[config.mk]
export PLATFORM = ihp-sg13g2
export DESIGN_NAME = wshb_arbiter
export DESIGN_NICKNAME = d
export VERILOG_FILES = /design/src/rtl/wshb_arbiter.sv
export SDC_FILE = /design/constraint.sdc
export NUM_CORES = 1
export LEC_CHECK = 0
export BUFFER_PORTS_ARGS = -buffer_cell sg13g2_buf_2
export CAP_MARGIN = 20
export CORE_AREA = 18 18 101 145
export DETAILED_ROUTE_END_ITERATION = 12
export DIE_AREA = 0 0 119 163
export GPL_ROUTABILITY_DRIVEN = 0
export HOLD_SLACK_MARGIN = 0.03
export PLACE_DENSITY = 0.81
export SYNTH_ARGS = -nofsm -noshare
export SYNTH_HDL_FRONTEND = slang
export SYNTH_SLANG_ARGS = --single-unit
[constraint.sdc]
create_clock -name clk -period 1.4 [get_ports clk]
set_input_delay 0.28 -clock clk [delete_from_list [all_inputs] [get_ports clk]]
set_output_delay 0.28 -clock clk [all_outputs]
set_load 0.02 [all_outputs]
[src/rtl/wshb_arbiter.sv]
`default_nettype none
// ============================================================================
//  Module      : wshb_arbiter
//  Description : Two-master, one-slave Wishbone arbiter for the shared SDRAM
//                port. Round-robin grant with a per-grant ack quota so a
//                master that holds cyc forever cannot starve the other one.
//  Revision    : 1.0 - initial release
// ============================================================================
module wshb_arbiter #(
  parameter int QUOTA = 64,
  parameter int AW    = 32,
  parameter int DW    = 32
) (
  input  logic            clk,
  input  logic            rst,
  // master 0 (display reader)
  input  logic            m0_cyc,
  input  logic            m0_stb,
  input  logic            m0_we,
  input  logic [AW-1:0]   m0_adr,
  input  logic [DW/8-1:0] m0_sel,
  input  logic [DW-1:0]   m0_dat_ms,
  output logic [DW-1:0]   m0_dat_sm,
  output logic            m0_ack,
  // master 1 (frame writer)
  input  logic            m1_cyc,
  input  logic            m1_stb,
  input  logic            m1_we,
  input  logic [AW-1:0]   m1_adr,
  input  logic [DW/8-1:0] m1_sel,
  input  logic [DW-1:0]   m1_dat_ms,
  output logic [DW-1:0]   m1_dat_sm,
  output logic            m1_ack,
  // slave
  output logic            s_cyc,
  output logic            s_stb,
  output logic            s_we,
  output logic [AW-1:0]   s_adr,
  output logic [DW/8-1:0] s_sel,
  output logic [DW-1:0]   s_dat_ms,
  input  logic [DW-1:0]   s_dat_sm,
  input  logic            s_ack,
  // status
  output logic [1:0]      gnt
);

  typedef enum logic [1:0] {
    ST_IDLE   = 2'd0,
    ST_GNT0   = 2'd1,
    ST_GNT1   = 2'd2,
    ST_SWITCH = 2'd3
  } state_t;

  // Nine bits so that a saturated count of 255 plus one still compares correctly.
  localparam logic [8:0] C_QUOTA = 9'(QUOTA);

  state_t     state_q, state_d;
  logic       last_q, last_d;
  logic [7:0] ack_cnt_q, ack_cnt_d;
  logic       quota_hit;

  // Quota reached on the ack currently being delivered.
  always_comb begin
    quota_hit = (({1'b0, ack_cnt_q} + 9'd1) >= C_QUOTA);
  end

  // Next-state, last-grant and ack-counter logic.
  always_comb begin
    state_d   = state_q;
    last_d    = last_q;
    ack_cnt_d = ack_cnt_q;
    case (state_q)
      ST_IDLE: begin
        if (m0_cyc && m1_cyc) begin
          state_d = last_q ? ST_GNT0 : ST_GNT1;
        end else if (m0_cyc) begin
          state_d = ST_GNT0;
        end else if (m1_cyc) begin
          state_d = ST_GNT1;
        end
      end
      ST_GNT0: begin
        if (!m0_cyc) begin
          state_d = ST_IDLE;
        end else if (s_ack && quota_hit && m1_cyc) begin
          state_d = ST_SWITCH;
        end else if (s_ack && (ack_cnt_q != 8'hFF)) begin
          ack_cnt_d = ack_cnt_q + 8'd1;
        end
      end
      ST_GNT1: begin
        if (!m1_cyc) begin
          state_d = ST_IDLE;
        end else if (s_ack && quota_hit && m0_cyc) begin
          state_d = ST_SWITCH;
        end else if (s_ack && (ack_cnt_q != 8'hFF)) begin
          ack_cnt_d = ack_cnt_q + 8'd1;
        end
      end
      ST_SWITCH: begin
        // Prefer the master that did not hold the previous grant.
        if (!last_q) begin
          if (m1_cyc)      state_d = ST_GNT1;
          else if (m0_cyc) state_d = ST_GNT0;
          else             state_d = ST_IDLE;
        end else begin
          if (m0_cyc)      state_d = ST_GNT0;
          else if (m1_cyc) state_d = ST_GNT1;
          else             state_d = ST_IDLE;
        end
      end
      default: state_d = ST_IDLE;
    endcase

    // A fresh grant restarts the quota and records its owner.
    if ((state_q == ST_IDLE || state_q == ST_SWITCH) &&
        (state_d == ST_GNT0 || state_d == ST_GNT1)) begin
      ack_cnt_d = 8'd0;
      last_d    = (state_d == ST_GNT1);
    end
  end

  // State registers with synchronous reset; master 0 wins the first tie.
  always_ff @(posedge clk) begin
    if (rst) begin
      state_q   <= ST_IDLE;
      last_q    <= 1'b1;
      ack_cnt_q <= 8'd0;
    end else begin
      state_q   <= state_d;
      last_q    <= last_d;
      ack_cnt_q <= ack_cnt_d;
    end
  end

  // Bus multiplexing: pass the granted master through, everything low otherwise.
  always_comb begin
    s_cyc     = 1'b0;
    s_stb     = 1'b0;
    s_we      = 1'b0;
    s_adr     = '0;
    s_sel     = '0;
    s_dat_ms  = '0;
    m0_ack    = 1'b0;
    m1_ack    = 1'b0;
    m0_dat_sm = '0;
    m1_dat_sm = '0;
    gnt       = 2'b00;
    case (state_q)
      ST_GNT0: begin
        s_cyc     = m0_cyc;
        s_stb     = m0_stb;
        s_we      = m0_we;
        s_adr     = m0_adr;
        s_sel     = m0_sel;
        s_dat_ms  = m0_dat_ms;
        m0_ack    = s_ack;
        m0_dat_sm = s_dat_sm;
        m1_dat_sm = s_dat_sm;
        gnt       = 2'b01;
      end
      ST_GNT1: begin
        s_cyc     = m1_cyc;
        s_stb     = m1_stb;
        s_we      = m1_we;
        s_adr     = m1_adr;
        s_sel     = m1_sel;
        s_dat_ms  = m1_dat_ms;
        m1_ack    = s_ack;
        m0_dat_sm = s_dat_sm;
        m1_dat_sm = s_dat_sm;
        gnt       = 2'b10;
      end
      default: ;
    endcase
  end

endmodule
`default_nettype wire

# [Word-level counts from Yosys, hierarchy flattened]
# Cells that the tools add are included.
[totals] ff_bits=11 input_bits=177 out_inout_bits=139 wordCells=59
[op_classes] add_sub_neg=2 magnitude_cmp=1 eq_ne=10 n_mux=30 n_reduce_logical=13
[ops] operator="one-hot mux 32 bit (2 select lines)" n=2
[ops] operator="two-way mux 8 bit" n=5
[ops] operator="two-way mux 32 bit" n=1
[ops] operator="two-way mux 2 bit" n=12
[ops] operator="one-hot mux 8 bit (2 select lines)" n=1
[ops] operator="adder 8 x 1 -> 9 bit, second input constant" n=1
[ops] operator="greater-or-equal comparator 9 x 7 -> 1 bit, second input constant" n=1
[ops] operator="adder 8 x 1 -> 8 bit, second input constant" n=1
[ops] operator="inequality test 2 bit, second input constant" n=4
[ops] operator="inequality test 8 bit, second input constant" n=1
[ops] operator="one-hot mux 2 bit (4 select lines)" n=1
[ops] operator="one-hot mux 4 bit (2 select lines)" n=1
[ops] operator="== test 2 bit, second input constant" n=3
[ops] operator="logical AND 1 bit" n=6
[ops] operator="one-hot mux 1 bit (2 select lines)" n=3
[ops] operator="AND reduction 5 bit" n=1
[ops] operator="== test 2 x 1 -> 1 bit, second input constant" n=2
[ops] operator="one-hot mux 2 bit (2 select lines)" n=1
[ops] operator="OR reduction 2 bit" n=2
[ops] operator="two-way mux 1 bit" n=3
[ops] operator="logical NOT 2 bit" n=1
[ops] operator="logical OR 1 bit" n=2
[ops] operator="nonzero test 2 bit" n=1

# [Depth between registers and ports, before layout]
# Gate-level depths: netlist of the first run.
[depth] ltp_word=11 depth_mapped=7

# [Worst setup path before layout of the first run]
# Ideal clock, no wire load.
[synth_path] path_type="flip-flop to output port" start="reg state_q[0]" end="out m1_dat_sm[10]" t_arrival_ns=0.929 required_time_ns=1.120 slack_ns=0.191 path_stages_with_launch=8 cell_sequence="dfrbpq_1 nand2b_2 inv_2 or2_1 buf_2 buf_1 and2_1 buf_1"
[synth_between] elab_chain_cells=3 word_cells_on_any_way=4
[synth_lines] item="start: declaration" line="57" rtl="state_t state_q, state_d;"
[synth_lines] item="start signal: assignment" line="130" rtl="state_q <= state_d;"
[synth_lines] item="== test 2 bit / == test 2 x 1 -> 1 bit (equally long branches)"
[synth_lines] item="OR reduction 2 bit (no line) *"
[synth_lines] item="two-way mux 32 bit *"
[synth_lines] item="end: declaration" line="32" rtl="output logic [DW-1:0] m1_dat_sm,"
# Mark *: on every way between the ends. The rest lies on a longest branch, timed or not.

# [Worst setup path in the final report of the first run]
[layout_path] start="reg state_q[0]" end="out m1_dat_sm[26]"
[layout_between] elab_chain_cells=3 word_cells_on_any_way=4
[layout_lines] item="== test 2 bit / == test 2 x 1 -> 1 bit (equally long branches)" line="149" rtl="case (state_q)"
[layout_lines] item="OR reduction 2 bit (no line) *"
[layout_lines] item="two-way mux 32 bit *" line="149"
# Marked as above.

==> flow_summary.yaml, run 1 <==
floorplan:
  initial_core_util_pct: 31.0
  fp.coreArea_sq_mm: 0.0103
  chipHeight_um: 163
  die_w_um: 119
  num_rows: 33
  tap_cells: 0
  pin_count: 316
  die_area_sq_mm: 0.0194
sta:
  drv_slew: 0
  worstMarginPinSlew_ns: 0.200
  setup_violations: 0
  fin_crit_ns: 1.34
  finClkSkew_ns: 0.00412
  slew_headroom_pct: 92.0
  drv_fanout: 0
  fin_ws_ns: 0.0581
  hold_viol_final: 0
  fin_crit_sh_pct: 95.9
  fmax_ghz: 0.745
  rsz0062_at_grt: "true"
detailed_routing:
  drc_errors: 0
  top_layer: "Metal4"
  wl_per_cell_um: 27.9
  ant_nets: 0
  viasPerCell: 5.31
  dr.pass1.iters: 5
  drt-metal2-wl_um: 9920
  dr_total_vias: 3387
  metal3WireLength_um: 7160
  drt-initial-drc-count: 257
  routed_wirelength_um: 17800
  metal4_length_um: 749
place:
  dp_cells: 631
  post-place-ws_ns: 0.0432
  port_buffers: 315
  dp_hpwl_um: 16100
  dpl-instance-area_sq_mm: 0.00609
logic_synthesis:
  ys_seq_area_share_pct: 16.9
  ys_warn_count: 1
  ys_ff_latch: 11
  synth_area_sq_mm: 0.00320
  synth.distinct_cells: 27
  yosys.area.top_type_share_pct: 24.1
  syn_area_per_cell_sq_um: 9.95
  syn_inst: 321
  synth_top_cell_by_area: "a22oi_1"
  synthTopCellsByArea: "a22oi_1 (24%), dfrbpq_1 (17%), inv_1 (14%), buf_1 (11%), and2_1 (9.7%)"
clock_tree:
  cts_tree: "built"
  clockRootBuffer: "buf_4"
  clk_latency_ns: 0.17
  hold_buffers: 0
  htreeDepth: 1
  clk_pin_slew_ns: 0.04
  cts_buffers: 3
  cts.sinks: 11
  cts.path.max_buffers: 2
power:
  cellLeakagePower_nw: 301
  ir_drop_mv: 3.48
  power_per_cell_area_mw_per_mm2: 228
  p_total_w: 0.00146
setup_path:
  crit_fanout: 8
  endpoint_kind: "output port"
  cp-start-kind: "flip-flop"
  path_class: "flip-flop to output port"
  cp_data_required_time_ns: 1.12
  arrival_ns: 1.06
grt:
  grt_start_max_net_pins: 9
  grt.total_usage_pct: 11.4
  grt_overflow_total: 0
  antenna_found_initial: 0
  grt_pass1_wl_um: 24000
  grt_pass1_vias: 3109
worst_hold_path:
  hp-class: "input pin to flip-flop"
final_layout:
  design_area_sq_mm: 0.00638
  antenna_cells: 0
  area_delta_synth_final_pct: 99.7
  register_area_sq_um: 539
  fin_util_pct: 61.9
  fin_cells: 638
  layout.nets: 816
  drive_gt1_share_pct: 55.0
  num-fill-cells: 583
  multi_input_area_sq_mm: 0.00179
run_status:
  outcome: "complete, no violations"
run:
  maxCapViolCount: 0
## Yosys cell counts
master,number
nand2b_2,1
buf_1,50
inv_1,80
and4_1,1
a21oi_1,9
nor4_2,1
o21ai_1,7
a21o_1,6
a22oi_1,71
dfrbpq_1,11
nand4_1,2
and2_1,34
tiehi,1
nor2b_2,1
nand2_1,4
nor3_1,3
nand2_2,1
nor2_1,5
buf_4,2
nand3_1,11
nand2b_1,2
and3_1,2
or2_1,1
a221oi_1,8
nor2b_1,2
inv_2,1
buf_2,4
## sequential cells by signal, summed over array words and instances, names as in the netlist
signal     cells
ack_cnt_q      8
state_q        2
last_q         1
## through the flow
stage / hold slack [ns] / TNS, ns
floorplan: 0.281 / 0
global placement: 0.298 / 0
detailed placement: 0.306 / 0
CTS: 0.240 / 0
global route: 0.244 / -0.175
finish: 0.242 / 0
## worst max-delay path, stage by stage, from the launching register on
cell and delay [ns]:
dfrbpq_1 0.18, nand2b_2 0.12, inv_4 0.05, or2_2 0.11
buf_4 0.10, buf_4 0.10, and2_2 0.13, buf_8 0.09
## path summary, 6_finish.rpt
path                              start  cells after the start                        end  slack, ns
setup / recovery  state_q[0]$_SDFF_PP0_                      7              m1_dat_sm[26]       0.06
hold / removal                      rst                      2      state_q[1]$_SDFF_PP0_       0.24
setup reg to reg  state_q[0]$_SDFF_PP0_                      7  ack_cnt_q[4]$_SDFFE_PP0P_       0.14
hold reg to reg     last_q$_SDFFE_PP1P_                      2        last_q$_SDFFE_PP1P_       0.32
## report_power, final
| part | internal, W | switching [W] |
|---|---|---|
| sequential | 0.000430 | 0.00000307 |
| clock | 0.0000809 | 0.0000676 |
| combinational | 0.000417 | 0.000456 |
| total | 0.000929 | 0.000527 |
## cell type report
cell class / count / share of cell area, %
Clock buffer: 3 / 0.683
Clock inverter: 1 / 0.0853
Inverter: 81 / 7.00
Multi-Input combinational cell: 172 / 28.0
Sequential cell: 11 / 8.45
Tie cell: 11 / 1.25
Timing Repair Buffer: 359 / 54.5
## layout by cell type, fill, tap and decap left out, drive strengths merged
cell type / count
tiehi: 11
and3: 2
o21ai: 7
inv: 82
a21oi: 9
nand3: 11
nor2b: 3
nand4: 2
a22oi: 71
nor2: 5
dfrbpq: 11
nor3: 3
nand2: 5
a21o: 6
and4: 1
a221oi: 8
or2: 1
and2: 34
nor4: 1
nand2b: 3
buf: 362
## kinds of logic (layout without fill, tap and decap cells)
family / Yosys count / in the layout / share of synthesized area (%)
buf+inv: 137 / 444 / 27.3
compound gates: 101 / 101 / 34.7
simple gates: 71 / 71 / 20.9
flops: 11 / 11 / 16.9
other cells: 1 / 11 / 0.227
## metal layers
layer   track usage, %  up-vias
Metal1               -     1678
Metal2            31.3     1576
Metal3            16.3      133
Metal4               0        0
Metal5               0        -
## timing repair
item | CTS | global route
gates cloned | 0 | 0
endpoints found under the setup margin | 65 | 104
setup buffers | 2 | 1
pin swaps | 1 | 5
resized for setup | 6 | 25
endpoints found under the hold margin | 0 | 0
Power figures use the tool's default switching activity.
==> run 2, diff against run 1 <==
Settings changed: ABC_AREA from default to 1, CORE_AREA 18 18 101 145 to 18 18 103 147, DIE_AREA 0 0 119 163 to 0 0 121 165.
==> run 2 against run 1 <==
Net effect:
- clock power hardly changed
- critical path depth stayed put
- routed wire length down 1.3%
- global-route usage fell by 0.37 points
- synthesized area is 10% higher
- synthesized cell count rose by 24%
- count of clock-buffer cells in the layout unchanged
- largest power group unchanged
- register-to-register slack gained 0.04 ns
- via count down 1.8%
- design area increased by 4.0%
==> flow_summary.yaml, run 2 <==
run_status:
  outcome: "complete, no violations"
logic_synthesis:
  synth.distinct_cells: 19
  yosys.area.top_type_share_pct: 18.5
  synth_top_cell_by_area: "o21ai_1"
  ys_seq_area_share_pct: 15.3
  synthTopCellsByArea: "o21ai_1 (19%), nand2_1 (18%), dfrbpq_1 (15%), inv_1 (13%), nor2b_1 (11%)"
  synth.most_common_cell: "nand2_1"
  yosys-top-cells-count: "nand2_1 (85), inv_1 (83), o21ai_1 (72)"
  synth_ff_type: "dfrbpq_1"
  ys_ff_latch: 11
  ys_warn_count: 1
  synth_area_sq_mm: 0.00352
  syn_inst: 398
  syn_area_per_cell_sq_um: 8.85
final_layout:
  num-fill-cells: 620
  layout_commonest_cell: "buf_2"
  largest_reg_flops: 8
  multi_input_area_sq_mm: 0.00217
  area_delta_synth_final_pct: 88.2
  register_area_sq_um: 539
  fin_util_pct: 62.9
  antenna_cells: 0
  drive_gt1_share_pct: 51.0
  layout.nets: 890
  fin_cells: 712
  largest-register: "ack_cnt_q"
  reg.largest.list: "ack_cnt_q x8, state_q x2, last_q x1"
  final_cell_mix: "buf_2 (327), inv_1 (83), nand2_1 (83)"
sta:
  setup_violations: 0
  fin_crit_ns: 1.32
  drv_fanout: 0
  finClkSkew_ns: 0.00319
  fmax_ghz: 0.757
  rsz0062_at_grt: "true"
  fin_crit_sh_pct: 94.4
  drv_slew: 0
  worstMarginPinSlew_ns: 0.156
  hold_viol_final: 0
  fin_hold_ws_ns: 0.231
  slew_headroom_pct: 93.8
grt:
  grt_pass1_wl_um: 24000
  antenna_found_initial: 0
  grt.total_usage_pct: 11.1
  grt_overflow_total: 0
  grt_pass1_vias: 3207
  grt_start_max_net_pins: 9
clock_tree:
  clk_latency_ns: 0.17
  clockRootBuffer: "buf_4"
  clk_pin_slew_ns: 0.04
  htreeDepth: 1
  cts_buffers: 3
  cts.path.max_buffers: 2
  cts.sinks: 11
  cts_tree: "built"
floorplan:
  tap_cells: 0
  fp.coreArea_sq_mm: 0.0105
  initial_core_util_pct: 33.4
  pin_count: 316
  die_w_um: 121
  chipHeight_um: 165
  num_rows: 33
  die_area_sq_mm: 0.0200
detailed_routing:
  dr_total_vias: 3326
  dr.pass1.iters: 4
  routed_wirelength_um: 17600
  drt-initial-drc-count: 196
  drc_errors: 0
  wl_per_cell_um: 24.7
  ant_nets: 0
  viasPerCell: 4.67
place:
  dp_cells: 705
  dp_hpwl_um: 16000
  port_buffers: 315
power:
  power_per_cell_area_mw_per_mm2: 231
  ir_drop_mv: 4.96
  p_total_w: 0.00154
  cellLeakagePower_nw: 296
run:
  maxCapViolCount: 0
worst_hold_path:
  hp-class: "input pin to flip-flop"
setup_path:
  cp-start-kind: "flip-flop"
  cp_data_required_time_ns: 1.12
  arrival_ns: 1.04
  endpoint_kind: "output port"
  path_class: "flip-flop to output port"
  crit_fanout: 8
[run 2: cell count changes after synthesis, moves of 6 or more]
| cell | before | now |
|---|---|---|
| nand2_1 | 4 | 85 |
| a22oi_1 | 71 | 0 |
| o21ai_1 | 7 | 72 |
| nor2b_1 | 2 | 42 |
| and2_1 | 34 | 0 |
| nor2_1 | 5 | 21 |
| a221oi_1 | 8 | 0 |
| nand3_1 | 11 | 3 |
| xnor2_1 | 0 | 6 |
[run 2: where the power goes]
part / switching [W] / total, W / internal, W
Combinational: 0.000517 / 0.000945 / 0.000428
Sequential: 0.00000431 / 0.000437 / 0.000433
Clock: 0.0000713 / 0.000152 / 0.0000810
Total: 0.000593 / 0.00154 / 0.000942
[run 2: cell families after synthesis]
kind of cell	Yosys count	share of synthesized area, %
AOI/OAI and AO/OA	85	22.0
and+or+nand+nor	159	35.8
other	1	0.206
DFF	11	15.3
xor gates and xnor gates	7	2.88
buffers and inverters	135	23.8
[run 2: repair_timing]
| item | in CTS | in global routing |
|---|---|---|
| hold buffers | 0 | 0 |
| endpoints found under the hold margin | 0 | 0 |
| gates resized for setup | 10 | 28 |
| setup buffers | 1 | 2 |
| pin swaps | 1 | 1 |
| endpoints found under the setup margin | 91 | 113 |
[run 2: routing by layer]
metal | routed length (um) | global-route usage (%) | vias to the layer above
Metal5 | 0 | 0 | -
Metal4 | 645 | 0.118 | 0
Metal3 | 7890 | 17.1 | 83
Metal2 | 9070 | 28.3 | 1463
Metal1 | - | - | 1780
[run 2: worst paths after layout]
kind                                            start                   endpoint  slack (ns)  cells past startpoint
worst max-delay path            state_q[0]$_SDFF_PP0_               s_dat_ms[28]        0.08                      7
worst min-delay path                              rst      state_q[1]$_SDFF_PP0_        0.23                      2
worst max register to register  state_q[0]$_SDFF_PP0_  ack_cnt_q[5]$_SDFFE_PP0P_        0.18                     11
worst min register to register    last_q$_SDFFE_PP1P_        last_q$_SDFFE_PP1P_        0.31                      2
[run 2: area by class of cell]
cell class              instances  share of cell area [%]
multi-input cells             251                    32.7
clock buffers                   3                   0.657
repair buffers                351                    50.2
flip-flops and latches         11                    8.13
inverters                      84                    6.95
clock inverters                 1                  0.0821
tie cells                      11                    1.20
[run 2: through the flow]
stage                     setup slack, ns  TNS [ns]  area (sq um)
after floorplan                     0.118         0          3600
after global placement              0.150         0          6410
after detailed placement            0.116         0          6410
after CTS                          0.0147         0          6490
after global routing              -0.0224    -0.118          6630
final                              0.0789         0          6630
[run 2: worst max-delay path, stage by stage, from the launching register on]
cell      delay (ns)
dfrbpq_1        0.18
inv_2           0.04
nand2_2         0.09
buf_2           0.12
buf_4           0.10
buf_2           0.11
o21ai_1         0.10
buf_2           0.13
==> run 3, diff against run 2 <==
Settings changed: REMOVE_ABC_BUFFERS from default to 1.
==> run 3 against run 2 <==
Net effect:
- core utilization increased by 1.4 points
- worst hold slack lost 0.0015 ns
- combinational power increased by 2.1%
- sequential power is essentially flat
- clock power increased by 4%
- count of clock-buffer cells in the layout did not move
- critical path type unchanged
- critical endpoint is now s_adr[4]
- highest routed layer unchanged
==> flow_summary.yaml, run 3 (synthesis results as in run 2) <==
run_status:
  outcome: "complete, no violations"
floorplan:
  fp.coreArea_sq_mm: 0.0105
  die_area_sq_mm: 0.0200
  chipHeight_um: 165
  tap_cells: 0
  pin_count: 316
  initial_core_util_pct: 33.4
  num_rows: 33
  die_w_um: 121
setup_path:
  path_class: "flip-flop to output port"
  r2r_cells: 11
  reg2reg_slack_ns: 0.11
  reg2reg_to: "ack_cnt_q[3]$_SDFFE_PP0P_"
  cp-start-kind: "flip-flop"
  endpoint_kind: "output port"
  r2r-start: "state_q[0]$_SDFF_PP0_"
  crit_fanout: 7
  arrival_ns: 1.06
  cp_data_required_time_ns: 1.12
detailed_routing:
  routed_wirelength_um: 17400
  metal4_length_um: 429
  drc_errors: 0
  viasPerCell: 4.65
  metal3WireLength_um: 7990
  dr.pass1.iters: 4
  dr_total_vias: 3368
  ant_nets: 0
  drt-initial-drc-count: 157
  drt-metal2-wl_um: 8980
  wl_per_cell_um: 24.0
grt:
  grt_overflow_total: 0
  antenna_found_initial: 0
  grt_pass1_vias: 3255
  grt.total_usage_pct: 10.9
  grt_pass1_wl_um: 23700
  grt_start_max_net_pins: 9
worst_hold_path:
  hp-class: "input pin to flip-flop"
  whs_path_depth: 2
  holdPathEnd: "state_q[0]$_SDFF_PP0_"
  hold_start: "rst"
final_layout:
  reg.largest.list: "ack_cnt_q x8, state_q x2, last_q x1"
  largest-register: "ack_cnt_q"
  design_area_sq_mm: 0.00678
  num-fill-cells: 604
  area_delta_synth_final_pct: 92.4
  largest_reg_flops: 8
  fin_util_pct: 64.3
  drive_gt1_share_pct: 50.3
  antenna_cells: 0
  layout_commonest_cell: "buf_2"
  layout.nets: 903
  final_cell_mix: "buf_2 (322), nand2_1 (85), inv_1 (83)"
place:
  dpl-instance-area_sq_mm: 0.00637
  port_buffers: 315
  dp_hpwl_um: 15700
power:
  power_per_cell_area_mw_per_mm2: 230
  ir_drop_mv: 3.72
  p_total_w: 0.00156
  cellLeakagePower_nw: 290
clock_tree:
  cts_buffers: 3
  clk_pin_slew_ns: 0.05
  clk_latency_ns: 0.18
  clockRootBuffer: "buf_4"
  cts.path.max_buffers: 2
  cts_tree: "built"
  htreeDepth: 1
  cts.sinks: 11
sta:
  slew_headroom_pct: 92.5
  finClkSkew_ns: 0.00199
  drv_slew: 0
  fmax_ghz: 0.748
  fin_crit_ns: 1.34
  drv_fanout: 0
  hold_viol_final: 0
  worstMarginPinSlew_ns: 0.189
  fin_crit_sh_pct: 95.5
  setup_violations: 0
run:
  maxCapViolCount: 0
-- run 3: changes by cell type in the layout (fill, tap and decap cells not counted), sizes merged --
cell  before  now
buf      354  367
-- run 3: repair_timing --
action / CTS / global route
endpoints found under the setup margin: 63 / 113
resized for setup: 14 / 40
setup buffers: 0 / 12
hold buffers: 0 / 0
pin swaps: 0 / 7
-- run 3: worst max path at each step --
stage,from,depth (start not counted),slack (ns),endpoint
detailed placement,state_q[0]$_SDFF_PP0_,8,0.13,s_dat_ms[14]
CTS,state_q[0]$_SDFF_PP0_,8,0.001,s_dat_ms[0]
global route,state_q[0]$_SDFF_PP0_,8,-0.01,m1_dat_sm[9]
global placement,state_q[0]$_SDFF_PP0_,7,0.16,s_adr[17]
floorplan,state_q[0]$_SDFF_PP0_,4,-1.96,m0_dat_sm[0]
finish,state_q[0]$_SDFF_PP0_,7,0.06,s_adr[4]
-- run 3: power by group --
part | total [W] | internal, W | switching [W]
registers | 0.000437 | 0.000433 | 0.00000404
clock network | 0.000158 | 0.0000811 | 0.0000764
logic | 0.000965 | 0.000441 | 0.000523
total | 0.00156 | 0.000955 | 0.000604
-- run 3: critical path, stage by stage (launching register included) --
cell and delay [ns]:
dfrbpq_1 0.18, inv_2 0.04, nand2_2 0.12, buf_8 0.12, buf_8 0.08, buf_4 0.09, o21ai_1 0.11, buf_2 0.14
-- run 3: layout make-up --
cell class	count	area (sq um)	area share [%]
sequential	11	539	7.95
tie	11	79.8	1.18
inverter	84	461	6.80
clock buffer	3	43.5	0.642
clock inverter	1	5.44	0.0803
multi-input combinational	251	2180	32.1
timing repair buffer	364	3470	51.2
-- run 3: per-stage QoR --
step                hold WS [ns]  setup WS [ns]  std cells  TNS [ns]
CTS                        0.226        0.00126        713         0
global placement           0.288          0.163        709         0
floorplan                  0.277          -1.96        357   -205.75
finish                     0.229         0.0624        725         0
detailed placement         0.298          0.131        709         0
global route               0.232        -0.0115        725   -0.0967
-- run 3: per-layer routing --
metal | vias up | global-route usage [%] | part of all wire (%)
Metal5 | - | 0 | 0
Metal3 | 81 | 17.3 | 46
Metal4 | 0 | 0.142 | 2.5
Metal1 | 1810 | - | -
Metal2 | 1477 | 27.0 | 52
